==> config.mk <==
export PLATFORM = ihp-sg13g2
export DESIGN_NAME = score_keeper
export DESIGN_NICKNAME = d
export VERILOG_FILES = /design/src/rtl/game_pkg.sv /design/src/rtl/edge_detect.sv /design/src/rtl/score_keeper.sv
export SDC_FILE = /design/constraint.sdc
export NUM_CORES = 1
export LEC_CHECK = 0
export BUFFER_PORTS_ARGS = -buffer_cell sg13g2_buf_4
export CAP_MARGIN = 15
export CORE_MARGIN = 35
export CORE_UTILIZATION = 53
export CTS_BUF_LIST = sg13g2_buf_16
export DETAILED_ROUTE_END_ITERATION = 16
export PLACE_DENSITY = 0.87
export SETUP_SLACK_MARGIN = 0.2
export SLEW_MARGIN = 20
export SYNTH_ARGS = -nofsm -noshare
export SYNTH_HDL_FRONTEND = slang
export SYNTH_SLANG_ARGS = --single-unit
export TNS_END_PERCENT = 20
==> constraint.sdc <==
create_clock -name clk -period 1.1 [get_ports clk]
set_input_delay 0.11 -clock clk [delete_from_list [all_inputs] [get_ports clk]]
set_output_delay 0.11 -clock clk [all_outputs]
set_load 0.01 [all_outputs]
==> src/rtl/game_pkg.sv <==
// Shared types and constants for the tile-matching game score keeper:
// game-phase enum, mode digits and output widths.
package game_pkg;

    typedef enum logic [2:0] {
        IDLE = 3'd0,
        PLAY = 3'd1,
        WIN  = 3'd2,
        LOSE = 3'd3,
        QUIT = 3'd4
    } state_t;

    localparam logic [3:0] DIG_IDLE = 4'hF;
    localparam logic [3:0] DIG_PLAY = 4'h1;
    localparam logic [3:0] DIG_WIN  = 4'h2;
    localparam logic [3:0] DIG_LOSE = 4'h3;
    localparam logic [3:0] DIG_QUIT = 4'h4;

    localparam int SCORE_W = 6;
    localparam int LED_W   = 10;

    // Bit i of the result is set iff i < n.
    function automatic logic [LED_W-1:0] therm(input logic [3:0] n);
        logic [LED_W-1:0] t;
        for (int i = 0; i < LED_W; i++) begin
            t[i] = (i < int'(n));
        end
        return t;
    endfunction

endpackage

==> src/rtl/edge_detect.sv <==
// Rising-edge pulse generator; the history flop resets to RESET_VAL so a
// level already high when reset releases does not produce a pulse.
module edge_detect #(
    parameter logic RESET_VAL = 1'b1
) (
    input  logic clk,
    input  logic reset,
    input  logic d,
    output logic pulse
);

    logic d_q;

    always_ff @(posedge clk or posedge reset) begin
        if (reset) begin
            d_q <= RESET_VAL;
        end else begin
            d_q <= d;
        end
    end

    assign pulse = d && !d_q;

endmodule

==> src/rtl/score_keeper.sv <==
// Game-phase FSM, score, lives and LED blink source that feeds the display
// block; consumes match results from the board logic.
module score_keeper #(
    parameter int NUM_PAIRS        = 16,
    parameter int POINTS_PER_MATCH = 2,
    parameter int MAX_LIVES        = 10,
    parameter int BLINK_CYCLES     = 25000000
) (
    input  logic       clk,
    input  logic       reset,
    input  logic       start,
    input  logic       quit_req,
    input  logic       match_valid,
    input  logic       match_hit,
    output logic       match_ready,
    output logic       userquit,
    output logic       ingameOn,
    output logic       gameOver,
    output logic [3:0] hex0hldr,
    output logic [3:0] hex4hldr,
    output logic [3:0] hex5hldr,
    output logic [9:0] ledrhldr
);

    import game_pkg::*;

    localparam int CNT_W = (BLINK_CYCLES > 1) ? $clog2(BLINK_CYCLES) : 1;
    localparam logic [CNT_W-1:0]   CNT_LAST  = CNT_W'(BLINK_CYCLES - 1);
    localparam logic [SCORE_W:0]   SCORE_CAP = (SCORE_W+1)'(32);
    localparam logic [SCORE_W:0]   SCORE_INC = (SCORE_W+1)'(POINTS_PER_MATCH);
    localparam logic [5:0]         PAIRS_WIN = 6'(NUM_PAIRS);
    localparam logic [3:0]         LIVES_INI = 4'(MAX_LIVES);

    state_t               state, state_nxt;
    logic [SCORE_W-1:0]   score, score_nxt;
    logic [4:0]           pairs, pairs_nxt;
    logic [3:0]           lives, lives_nxt;
    logic [CNT_W-1:0]     blink_cnt, blink_cnt_nxt;
    logic                 blink_ph, blink_ph_nxt;
    logic                 start_edge;
    logic                 xfer;
    logic [SCORE_W:0]     score_sum;
    logic [5:0]           pairs_inc;

    edge_detect #(.RESET_VAL(1'b1)) u_start_edge (
        .clk   (clk),
        .reset (reset),
        .d     (start),
        .pulse (start_edge)
    );

    // Handshake: a match result transfers on a clock edge where match_valid
    // and match_ready are both high; match_ready is high only in PLAY with no
    // quit request, and match_hit is ignored unless match_valid is high.
    assign match_ready = (state == PLAY) && !quit_req;
    assign xfer        = match_valid && match_ready;
    assign score_sum   = {1'b0, score} + SCORE_INC;
    assign pairs_inc   = {1'b0, pairs} + 6'd1;

    always_ff @(posedge clk or posedge reset) begin
        if (reset) begin
            state     <= IDLE;
            score     <= '0;
            pairs     <= '0;
            lives     <= LIVES_INI;
            blink_cnt <= '0;
            blink_ph  <= 1'b0;
        end else begin
            state     <= state_nxt;
            score     <= score_nxt;
            pairs     <= pairs_nxt;
            lives     <= lives_nxt;
            blink_cnt <= blink_cnt_nxt;
            blink_ph  <= blink_ph_nxt;
        end
    end

    always_comb begin
        state_nxt     = state;
        score_nxt     = score;
        pairs_nxt     = pairs;
        lives_nxt     = lives;
        blink_cnt_nxt = blink_cnt;
        blink_ph_nxt  = blink_ph;
        case (state)
            IDLE, WIN, LOSE, QUIT: begin
                if (start_edge) begin
                    state_nxt     = PLAY;
                    score_nxt     = '0;
                    pairs_nxt     = '0;
                    lives_nxt     = LIVES_INI;
                    blink_cnt_nxt = '0;
                    blink_ph_nxt  = 1'b0;
                end else if (state == WIN) begin
                    if (blink_cnt == CNT_LAST) begin
                        blink_cnt_nxt = '0;
                        blink_ph_nxt  = !blink_ph;
                    end else begin
                        blink_cnt_nxt = blink_cnt + 1'b1;
                    end
                end
            end
            PLAY: begin
                if (quit_req) begin
                    state_nxt = QUIT;
                end else if (xfer) begin
                    if (match_hit) begin
                        // Score saturates rather than wrapping into the upper digit.
                        score_nxt = (score_sum > SCORE_CAP) ? SCORE_CAP[SCORE_W-1:0]
                                                            : score_sum[SCORE_W-1:0];
                        pairs_nxt = pairs_inc[4:0];
                        if (pairs_inc == PAIRS_WIN) begin
                            state_nxt     = WIN;
                            blink_cnt_nxt = '0;
                            blink_ph_nxt  = 1'b1;
                        end
                    end else if (lives <= 4'd1) begin
                        lives_nxt = '0;
                        state_nxt = LOSE;
                    end else begin
                        lives_nxt = lives - 4'd1;
                    end
                end
            end
            default: state_nxt = IDLE;
        endcase
    end

    always_comb begin
        userquit = (state == QUIT);
        ingameOn = (state == PLAY);
        gameOver = (state == WIN) || (state == LOSE);
        hex4hldr = score[3:0];
        hex5hldr = {2'b00, score[5:4]};
        hex0hldr = DIG_IDLE;
        ledrhldr = '0;
        case (state)
            PLAY: begin
                hex0hldr = DIG_PLAY;
                ledrhldr = therm(lives);
            end
            QUIT: begin
                hex0hldr = DIG_QUIT;
                ledrhldr = therm(lives);
            end
            WIN: begin
                hex0hldr = DIG_WIN;
                ledrhldr = {LED_W{blink_ph}};
            end
            LOSE: hex0hldr = DIG_LOSE;
            default: begin
                hex0hldr = DIG_IDLE;
                ledrhldr = '0;
            end
        endcase
    end

endmodule

* After elaboration in Yosys (flattened, before gate mapping) *
Cells that the tools add are included.
Widths: inputs -> output; s select.

word-level totals
  bits in registers = 45
  latch bits = 0
  memory bits (writable) = 0
  memory bits (read-only) = 0
  input bits = 6
  output and inout port bits = 26
  logic and storage cells = 98
  memories kept = 0

cells by class
  add/subtract/negate cells = 4
  multiply operators = 0
  div/mod/pow operators = 0
  $lt $le $gt $ge = 12
  equal/unequal tests = 17
  shifts and indexed selects = 0
  mux-type cells = 42
  bitwise logic cells = 0
  reduce and logical (&&, ||, !) cells = 16

operators with widths
  cell                   count
  $mux 25                7
  $pmux 25 s2            1
  $mux 6                 5
  $add 25x1->25 const B  1
  $eq 25x25->1 const B   1
  $mux 4                 5
  $mux 5                 4
  $pmux 10 s2            1
  $mux 3                 6
  $lt 3x4->1 const A     4
  $pmux 4 s4             1
  $pmux 6 s2             1
  $pmux 5 s2             1
  $reduce_and 5->1       2
  $lt 1x4->1 const A     2
  $lt 2x4->1 const A     2
  $lt 4x4->1 const A     2
  $ne 2x2->1 const B     4
  $ne 4x3->1 const B     2
  $pmux 4 s2             1
  $add 6x2->7 const B    1
  $gt 7x6->1 const B     1
  $mux 1                 7
  $reduce_and 7->1       1
  21 further kinds       28

* Logic depth before layout (Yosys ltp) *
Gate-level depths: netlist (run 1).

  depth after elaboration = 7
  gate-level depth with buffers = 9
  mapped depth without buffers = 7

* Modules after synthesis *
A second synthesis (run 1) with hierarchy kept.

second synthesis, totals
  cells, all modules = 317
  area, all modules = 4659.2 um^2

modules (own cells, without submodules)
  module        times used  cells an instance  area an instance (um^2)  seq. area each (um^2)
  score_keeper  1           313                4590.2                   2106.5
  edge_detect   1           4                  68.9                     49.0

* Worst setup path after synthesis (run 1) *
No wires, ideal clock.

  kind = register to register
  start = register blink_cnt[11]
  end = register blink_cnt[20]
  library setup time = 0.117 ns
  arrival time = 1.091 ns
  required time = 0.983 ns
  setup slack = -0.108 ns
  cell stages (with the launch flop) = 7
  buffers on the path = 0
  clock period less this slack = 1.208 ns
  cells stage by stage = dfrbpq_1 and4_1 and2_1 nand3_1 nor4_1 xor2_1 and2_1

on the way
  longest elaborated chain between the ends = 5
  elaborated cells on any way between the ends = 6
  those cells by class = add/sub (1); eq/ne (1); mux (4)

ends and longest elaborated chain
  what                                                  RTL line                                source
  from (decl)                                           score_keeper.sv:38                      logic [CNT_W-1:0] blink_cnt, blink_cnt_nxt;
  from (signal assigned)                                score_keeper.sv:73                      blink_cnt <= blink_cnt_nxt;
  $add 25x1->25 / $eq 25x25->1 (equally long branches)  score_keeper.sv:99, score_keeper.sv:95
  $mux 25 *                                             score_keeper.sv:95                      if (blink_cnt == CNT_LAST) begin
  $mux 25 *                                             score_keeper.sv:94                      end else if (state == WIN) begin
  $mux 25 *                                             score_keeper.sv:87                      if (start_edge) begin
  $pmux 25 s2 *                                         score_keeper.sv:85                      case (state)

Mark *: on every way between the ends. The rest lies on a longest branch, timed or not. The select of a mux whose other input is x is not followed.
A chain may end at the register's enable or synchronous reset.

* Worst setup path in the final report (run 1) *
  start = register state[2]
  end = register blink_cnt[18]

on the way
  longest elaborated chain between the ends = 5
  elaborated cells on any way between the ends = 16
  those cells by class = eq/ne (9); mux (1); reduce/logical (6)

ends and longest elaborated chain
  what                                                      RTL line            source
  from (decl)                                               score_keeper.sv:34  state_t state, state_nxt;
  from (signal assigned)                                    score_keeper.sv:69  state <= state_nxt;
  branches (longest 5 deep; another with $reduce_and 6->1)  --

Several ways; the timed one is not identified.

==> results of run 1 <==
==> power by group <==
group | total (mW) | switching [mW] | internal, mW
Sequential | 2.68 | 0.158 | 2.53
Combinational | 2.79 | 1.40 | 1.39
Clock | 1.76 | 0.551 | 1.21
==> logic make-up (layout without fill, tap and decap cells) <==
group,after synthesis,count (layout)
multiplexers,1,1
other,1,3
buffers and inverters,39,185
AND/OR/NAND/NOR,155,155
XOR/XNOR,26,26
AO/OA/AOI/OAI,49,49
flip-flops,44,44
==> flip-flops by register name, indices dropped and copies added (netlist names) <==
name / flops
blink_cnt: 25
blink_ph: 1
lives: 4
pairs: 5
score: 5
state: 3
u_start_edge.d_q: 1
==> final cells by class <==
cell class | count | share of cell area
Clock inverter | 7 | 0.00561
Timing Repair Buffer | 144 | 0.223
Sequential cell | 44 | 0.320
Multi-Input combinational cell | 231 | 0.366
Clock buffer | 9 | 0.0601
Inverter | 25 | 0.0219
Tie cell | 3 | 0.00320
==> repair_timing <==
item,4_1_cts,5_1_grt
endpoints found under the hold margin,0,0
setup endpoints to repair,60,61
setup buffers,10,11
hold buffers,0,0
pin swaps,28,23
resized for setup,43,13
==> through the flow <==
| step | hold WS [ns] | setup slack [ns] |
|---|---|---|
| CTS | 0.0729 | -0.147 |
| global route | 0.0736 | -0.332 |
| detailed placement | 0.248 | -0.168 |
| finish | 0.0839 | -0.289 |
| floorplan | 0.161 | -0.0920 |
| global placement | 0.249 | -0.112 |
==> worst max-delay path by stage <==
stage	from	end	slack (ns)	depth (start not counted)
3_3_place_gp	state[0]	blink_cnt[14]	-0.11	9
2_1_floorplan	blink_cnt[12]	blink_cnt[18]	-0.09	6
4_1_cts	state[1]	score[2]	-0.15	9
6_report	state[2]	blink_cnt[18]	-0.29	9
3_5_place_dp	state[0]	lives[2]	-0.17	8
5_1_grt	state[2]	blink_cnt[18]	-0.33	9
==> cells in the final DEF (no fill, tap or decap), types with 17 or more instances in the layout <==
| cell type | count |
|---|---|
| buf_1 | 79 |
| nand2_1 | 21 |
| buf_4 | 36 |
| xnor2_1 | 18 |
| and2_1 | 17 |
| buf_2 | 18 |
| dfrbpq_1 | 34 |
| inv_1 | 29 |
| o21ai_1 | 28 |
| nor2_1 | 31 |
==> per-layer routing <==
layer / track usage / up-vias / wire length [µm]
Metal3: 0.0871 / 271 / 5560
Metal1: - / 1390 / -
Metal2: 0.162 / 1400 / 6110
Metal5: 0 / - / 16
Metal4: 0.00665 / 8 / 1960
==> critical path: cells and delay by family, from the launching register on <==
| kind | cells | cell delay (ns) |
|---|---|---|
| flip-flops | 1 | 0.20 |
| buffers and inverters | 3 | 0.33 |
| AO/OA/AOI/OAI | 2 | 0.25 |
| AND/OR/NAND/NOR | 4 | 0.49 |
==> metrics.txt, run 1 <==
largest family of logic cells by synthesized area=simple AND/OR/NAND/NOR gates; Cell Area, Synth=4770 µm²; reg2reg path depth=9; synth top area cells=dfrbpq_1 45%, nor2_1 5.8%, xnor2_1 5.5%; Die Wd=165 µm; count of cell types in the netlist=34; flops & latches, synth=44; final-stage net count=around 460; reg2reg setup slack=-0.29 ns; WS Path Type=flop to flop; worst hold stages=2; post-synthesis simple-gate area fraction=0.302; RSZ-0062 raised after global routing=yes; first-pass GRT wire length=between 15000 and 20000 µm; Layout Cells excl Fill=463; Final Wtd Congestion=0.540; Critical Path End Type=flop; Area Growth Syn to Fin=42.3%; Worst Hold End=u_start_edge.d_q; DRT Wirelength=approximately 14000 µm; most frequent cell after synthesis=dfrbpq_1; Cells after DPL=426; DR WL/cell=29.5 µm; Worst setup SP type=flop; die height=165 µm; CTS tree=built; row cnt=24; mux contribution to synthesized area=0.00380; max-fanout violation count=0; clock slew at reported path FFs=about 0.020 ns; max_slew headroom=0.896; clk sinks=44; leakage power=roughly 180 nW; GRT Total Usage=0.0616; vias in the first global route=between 2000 and 3000; post-synth top area share=0.452; Hold Path Class=primary input to flop; DPL Wire Length=7970 µm; FF/Latch Area=2170 µm²; clk root buf=buf_16; total gr overflow=0; Final period util=1.26; fin area=6790 µm²; max-slew violations=0; ANT nets after route=0; total power=7.23 mW; compound-cell area share of the yosys netlist=0.0980; vias=3069; RR Endpoint=blink_cnt[18]; Multi-input gate area=2490 µm²; drt drc=0; hold wc startpoint=start; Worst Path Required=1.15 ns; maximum fanout along the worst path=7; Antenna Cells=0; Final WS setup=-0.289 ns; Area after DPL=5890 µm²; synth warn=1; share of cells above drive strength 1=0.263; Worst-Margin Slew=0.262 ns; vias per inst=6.63; Synth Flop Type=dfrbpq_1; post-layout min period=about 1.4 ns; PwrDens=between 1000 and 1500 nW/µm²; Iter 0 DRT Violations=approximately 290; TNS Setup=-9.84 ns; Final Hold Viols=0; H-tree levels=3; I/O Buffers=28; largest net degree at the start of global routing=9; top cells by count, synth=44 x dfrbpq_1, 38 x nor2_1, 28 x o21ai_1, 25 x inv_1, 22 x nand2_1; failing checks=negative setup slack; slowest stage delay, CP=0.20 ns; Worst-Skew Late Latency=0.17 ns; placeable core region=8580 µm²; syn_area_per_cell=around 15 µm²; register area share after synthesis=0.452; Initial Util=0.556; XOR/XNOR Fraction of Synth Area=0.0791; number of max-cap violations=0; post-synth top area cell=dfrbpq_1; endpoints failing setup=56; FMAX=0.720 GHz; initial antenna violation count=0; Fillers=280; arrival time worst endpoint=1.44 ns; I/O Pins=32; die area=27200 µm²; CTS Buffer Depth=2; peak supply drop=17.6 mV; Tapcell Cnt=0; critical path, cell by cell=nand2b_2, o21ai_1, a22oi_1, buf_4, buf_8, nor4_2, nor2_2, buf_2, and2_1; CTS buffer count=9; run status=complete, but fails checks; Final Util=0.792; clk_skew=0.00440 ns; Critical R2R Launch=state[2]; Slowest-stage cell, CP=dfrbpq_1; DRT Pass-1 Iters=4; Cells after Synth=315
No activity file was read; power rests on OpenSTA's default activity.
==> inputs of run 2 (changes only) <==
--- a/config.mk
+++ b/config.mk
@@ -5,15 +5,14 @@
 export SDC_FILE = /design/constraint.sdc
 export NUM_CORES = 1
 export LEC_CHECK = 0
-export BUFFER_PORTS_ARGS = -buffer_cell sg13g2_buf_4
 export CAP_MARGIN = 15
 export CORE_MARGIN = 35
-export CORE_UTILIZATION = 53
+export CORE_UTILIZATION = 63
 export CTS_BUF_LIST = sg13g2_buf_16
 export DETAILED_ROUTE_END_ITERATION = 16
-export PLACE_DENSITY = 0.87
+export DONT_BUFFER_PORTS = 1
+export PLACE_DENSITY = 0.91
 export SETUP_SLACK_MARGIN = 0.2
-export SLEW_MARGIN = 20
 export SYNTH_ARGS = -nofsm -noshare
 export SYNTH_HDL_FRONTEND = slang
 export SYNTH_SLANG_ARGS = --single-unit
==> constraint.sdc (replaced) <==
create_clock -name clk -period 1.3 [get_ports clk]
set_input_delay 0.13 -clock clk [delete_from_list [all_inputs] [get_ports clk]]
set_output_delay 0.13 -clock clk [all_outputs]
set_load 0.01 [all_outputs]
==> run 2 against run 1 <==
The run still ends with negative setup slack unresolved. Wire length is 5.3% lower. Core utilization is 6.3 points higher. Via count is 7.7% lower. Worst hold slack better by 0.018 ns. Cell count is 12% lower. Worst setup slack better by 0.15 ns.
==> metrics.txt, run 2 (synthesis results as in run 1) <==
CTS tree=built; commonest non-fill, non-tap cell in the layout=buf_1; number of max-cap violations=0; Worst setup SP type=flop; die height=157 µm; clk sinks=44; Top delay family on crit path=simple AND/OR/NAND/NOR gates; failing checks=negative setup slack; vias in the first global route=2710; share of cells above drive strength 1=0.233; I/O Buffers=0; leakage power=approximately 130 nW; first-pass GRT wire length=18000 µm; Largest regs=blink_cnt (25), pairs (5), score (5); Die Wd=157 µm; crit-path most repeated cell=nand4_1; Initial Util=0.661; peak supply drop=approximately 11 mV; WS Path Type=flop to flop; post-layout min period=1.44 ns; DR WL/cell=~32 µm; Largest register FFs=25; Final WS setup=-0.137 ns; WP buf/inv=2; Final Hold Viols=0; drt drc=0; TNS Setup=-1.36 ns; Worst-Margin Slew=about 0.37 ns; H-tree levels=3; run status=complete, but fails checks; maximum fanout along the worst path=6; die area=24700 µm²; clock slew at reported path FFs=0.02 ns; ANT nets after route=0; pre-CTS setup slack=-0.0505 ns; Hold Path Class=primary input to flop; row cnt=22; Worst Path Required=1.34 ns; Area Growth Syn to Fin=29.3%; RSZ-0062 raised after global routing=yes; Worst-Skew Late Latency=0.17 ns; clk root buf=buf_16; initial antenna violation count=0; arrival time worst endpoint=1.48 ns; Final Wtd Congestion=0.546; critical path, cell by cell=nand4_1, inv_1, nand4_1, buf_4, nor4_2, xor2_1, and2_1; vias=2832; Antenna Cells=0; endpoints failing setup=32; total gr overflow=0; DRT Wirelength=12900 µm; Tapcell Cnt=0; max_slew headroom=0.854; Slowest-stage cell, CP=dfrbpq_1; vias per inst=6.96; most frequent cells in the layout=54 x buf_1, 33 x dfrbpq_1, 32 x nor2_1; max-fanout violation count=0; DRT Pass-1 Iters=4; CTS buffer count=9; PwrDens=910 nW/µm²; final-stage net count=410; I/O Pins=32; Final period util=1.11; clk_skew=0.00992 ns; slowest stage delay, CP=about 0.23 ns; max-slew violations=0; Critical Path End Type=flop; GRT Total Usage=0.0638; Largest Register=blink_cnt; Iter 0 DRT Violations=between 300 and 400; DPL Wire Length=roughly 7000 µm; FMAX=approximately 0.70 GHz; placeable core region=7220 µm²; largest net degree at the start of global routing=9; CTS Buffer Depth=2
run 2: worst paths after layout:
check,from,endpoint,slack (ns),depth (start not counted)
worst min register to register,lives[0],lives[0],0.32,1
max in group asynchronous,reset,blink_cnt[16],0.64,3
worst min-delay path,quit_req,state[2],0.10,2
worst max-delay path,blink_cnt[9],blink_cnt[19],-0.14,7
worst max register to register,blink_cnt[9],blink_cnt[19],-0.14,7
min in group asynchronous,reset,score[1],0.19,1
run 2: area by class of cell:
cell class / instances / area (µm²)
repair buffers: 90 / 905
tie cells: 3 / 21.8
multi-input cells: 231 / 2490
clock buffers: 9 / 408
fillers: 198 / 1050
flip-flops and latches: 44 / 2180
clock inverters: 5 / 27.2
inverters: 25 / 149
run 2: power by group:
group / internal (mW) / total (mW) / switching (mW)
Clock: 1.02 / 1.45 / 0.429
Combinational: 0.820 / 1.88 / 1.06
Sequential: 2.14 / 2.29 / 0.154
run 2: timing repair:
| action | CTS | global route |
|---|---|---|
| hold buffers | 0 | 1 |
| setup buffers | 25 | 11 |
| endpoints found under the setup margin | 55 | 57 |
| pin swaps | 20 | 44 |
| resized for setup | 42 | 29 |
| hold endpoints to repair | 0 | 1 |
run 2: worst register-to-register path, delay by kind of cell, from the launching register on:
family                 cells  stage delay [ns]
XOR/XNOR                   1             0.18
buffers and inverters      2             0.25
flip-flops                 1             0.23
AND/OR/NAND/NOR            4             0.66
run 2: stage by stage:
step / power (mW) / util / hold slack [ns] / cell area, µm² / cells
finish: 5.62 / 0.855 / 0.102 / 6170 / 407
global route: 5.83 / 0.855 / 0.0971 / 6170 / 407
CTS: 5.35 / 0.816 / 0.0137 / 5900 / 395
detailed placement: 3.62 / 0.705 / 0.187 / 5090 / 356
global placement: 3.57 / 0.705 / 0.184 / 5090 / 356
floorplan: 3.17 / - / 0.181 / 4860 / 317
run 2: per-layer routing:
layer   vias up  wire length, µm  part of all wire  global-route usage
Metal4       11             1600              0.12              0.0100
Metal2     1314             5700              0.44               0.153
Metal1     1277                -                 -                   -
Metal3      230             5530              0.43              0.0988
Metal5        -               84            0.0065                   0
==> inputs of run 3 (changes only) <==
--- a/config.mk
+++ b/config.mk
@@ -7,11 +7,11 @@
 export LEC_CHECK = 0
 export CAP_MARGIN = 15
 export CORE_MARGIN = 35
-export CORE_UTILIZATION = 63
+export CORE_UTILIZATION = 57
 export CTS_BUF_LIST = sg13g2_buf_16
 export DETAILED_ROUTE_END_ITERATION = 16
 export DONT_BUFFER_PORTS = 1
-export PLACE_DENSITY = 0.91
+export PLACE_DENSITY = 0.87
 export SETUP_SLACK_MARGIN = 0.2
 export SYNTH_ARGS = -nofsm -noshare
 export SYNTH_HDL_FRONTEND = slang
==> constraint.sdc (replaced) <==
create_clock -name clk -period 1.21 [get_ports clk]
set_input_delay 0.121 -clock clk [delete_from_list [all_inputs] [get_ports clk]]
set_output_delay 0.121 -clock clk [all_outputs]
set_load 0.01 [all_outputs]
==> run 3 against run 2 <==
The run still ends with negative setup slack unresolved. Register-to-register slack worse by 0.03 ns. Sequential share of layout area decreased by 1.4 points. Design area grew 4.3%. First-iteration DRC count decreased by 8.0%. Fmax increased by 4.7%. Die area grew 5.8%. Via count up 3.3%. Clock skew down 0.0042 ns. Worst setup slack got worse by 0.026 ns. Non-clock buffer count grew 19. Sequential power up 8%. Largest cell class unchanged.
==> metrics.txt, run 3 (synthesis results as in run 1) <==
run status=complete, but fails checks; failing checks=negative setup slack; die area=approximately 26000 µm²; final-stage net count=429; RSZ-0062 raised after global routing=yes; combinational power share=0.348; placeable core region=7930 µm²; WP buf/inv=1; drt drc=0; commonest non-fill, non-tap cell in the layout=buf_1; internal power=4.38 mW; Final WS setup=-0.163 ns; leakage power=between 150 and 200 nW; largest net degree at the start of global routing=9; sw frac=0.296; Hold Path Class=primary input to flop; initial antenna violation count=0; Final Hold Viols=0; number of max-cap violations=0; critical path, cell by cell=and4_1, and2_1, nand3_1, buf_4, nor4_2, xor2_1, and2_1; clock slew at reported path FFs=0.03 ns; Final Wtd Congestion=roughly 0.56; Final period util=1.13; I/O Pins=32; post-layout min period=between 1 and 1.5 ns; share of cells above drive strength 1=0.266; NetSw=1.84 mW; Antenna Cells=0; endpoints failing setup=32; WS Path Type=flop to flop; Worst-Margin Slew=approximately 0.24 ns; row cnt=23; Worst-Skew Late Latency=0.16 ns; slowest stage delay, CP=0.23 ns; Largest register FFs=25; Worst Path Required=1.25 ns; CTS tree=built; GRT Total Usage=0.0551; peak supply drop=22.3 mV; DRT Wirelength=12500 µm; clk sinks=44; Clock power frac=0.255; die height=162 µm; CTS Buffer Depth=2; pre-CTS setup slack=-0.0928 ns; CTS buffer count=9; max-slew violations=0; Area Growth Syn to Fin=35.0%; Largest regs=blink_cnt (25), pairs (5), score (5); first-pass GRT wire length=16600 µm; DRT Pass-1 Iters=5; Initial Util=0.602; clk_skew=roughly 0.0058 ns; Largest Register=blink_cnt; Reg power frac=0.397; ANT nets after route=0; I/O Buffers=0; Final Util=0.813; Iter 0 DRT Violations=357; crit-path most repeated cell=and2_1; DR WL/cell=roughly 29 µm; Worst setup SP type=flop; vias=between 2000 and 3000; Slowest-stage cell, CP=nor4_2; DPL Wire Length=7140 µm; vias in the first global route=roughly 2600; Tapcell Cnt=0; Top delay family on crit path=simple AND/OR/NAND/NOR gates; hold_ws=between 0.07 and 0.08 ns; total gr overflow=0; H-tree levels=3; TNS Setup=-1.96 ns; clk root buf=buf_16; max-fanout violation count=0; FMAX=0.729 GHz; arrival time worst endpoint=about 1.4 ns; max_slew headroom=0.905; vias per inst=6.84; most frequent cells in the layout=61 x buf_1, 30 x dfrbpq_1, 29 x inv_1, 29 x nor2_1, 28 x o21ai_1; PwrDens=965 nW/µm²; maximum fanout along the worst path=6; Die Wd=162 µm; Critical Path End Type=flop
run 3: cell count changes in the layout (fill, tap and decap cells not counted), sizes merged:
cell / change
buf: +19
inv: +2
run 3: metal layers:
| metal | GRT usage | wire, µm |
|---|---|---|
| Metal2 | 0.138 | 5830 |
| Metal5 | 0 | 73 |
| Metal3 | 0.0855 | 5300 |
| Metal4 | 0.00270 | 1340 |
run 3: layout make-up:
type | instances | area (µm²)
multi-input cells | 231 | 2510
flip-flops and latches | 44 | 2180
fillers | 258 | 1490
repair buffers | 109 | 1140
clock buffers | 9 | 408
inverters | 25 | 149
clock inverters | 7 | 38.1
tie cells | 3 | 21.8
run 3: power groups by stage:
stage	Clock, mW	Combinational, mW	Sequential (mW)
final	1.59	2.16	2.47
after floorplan	0	0.988	2.42
after global placement	0	1.46	2.45
after detailed placement	0	1.51	2.46
after global routing	1.65	2.32	2.50
after CTS	1.57	1.92	2.46
run 3: worst paths after layout:
kind / startpoint / endpoint / slack [ns] / cells past startpoint
worst min register to register: lives[3] / lives[3] / 0.31 / 2
worst min-delay path: quit_req / state[2] / 0.07 / 2
max in group asynchronous: reset / lives[3] / 0.62 / 3
worst max register to register: blink_cnt[12] / blink_cnt[20] / -0.16 / 7
worst max-delay path: blink_cnt[12] / blink_cnt[20] / -0.16 / 7
min in group asynchronous: reset / score[1] / 0.29 / 1
run 3: timing repair:
| item | in CTS | in global routing |
|---|---|---|
| hold buffers | 0 | 1 |
| pin swaps | 57 | 30 |
| setup buffers | 28 | 12 |
| endpoints found under the setup margin | 57 | 59 |
| endpoints found under the hold margin | 0 | 1 |
| gates resized for setup | 59 | 25 |
run 3: stage by stage:
| stage | cells | instance area (µm²) | power [mW] |
|---|---|---|---|
| after floorplan | 317 | 4860 | 3.41 |
| after global placement | 371 | 5240 | 3.91 |
| after detailed placement | 371 | 5240 | 3.97 |
| after CTS | 415 | 6180 | 5.95 |
| after global routing | 428 | 6440 | 6.46 |
| final | 428 | 6440 | 6.22 |
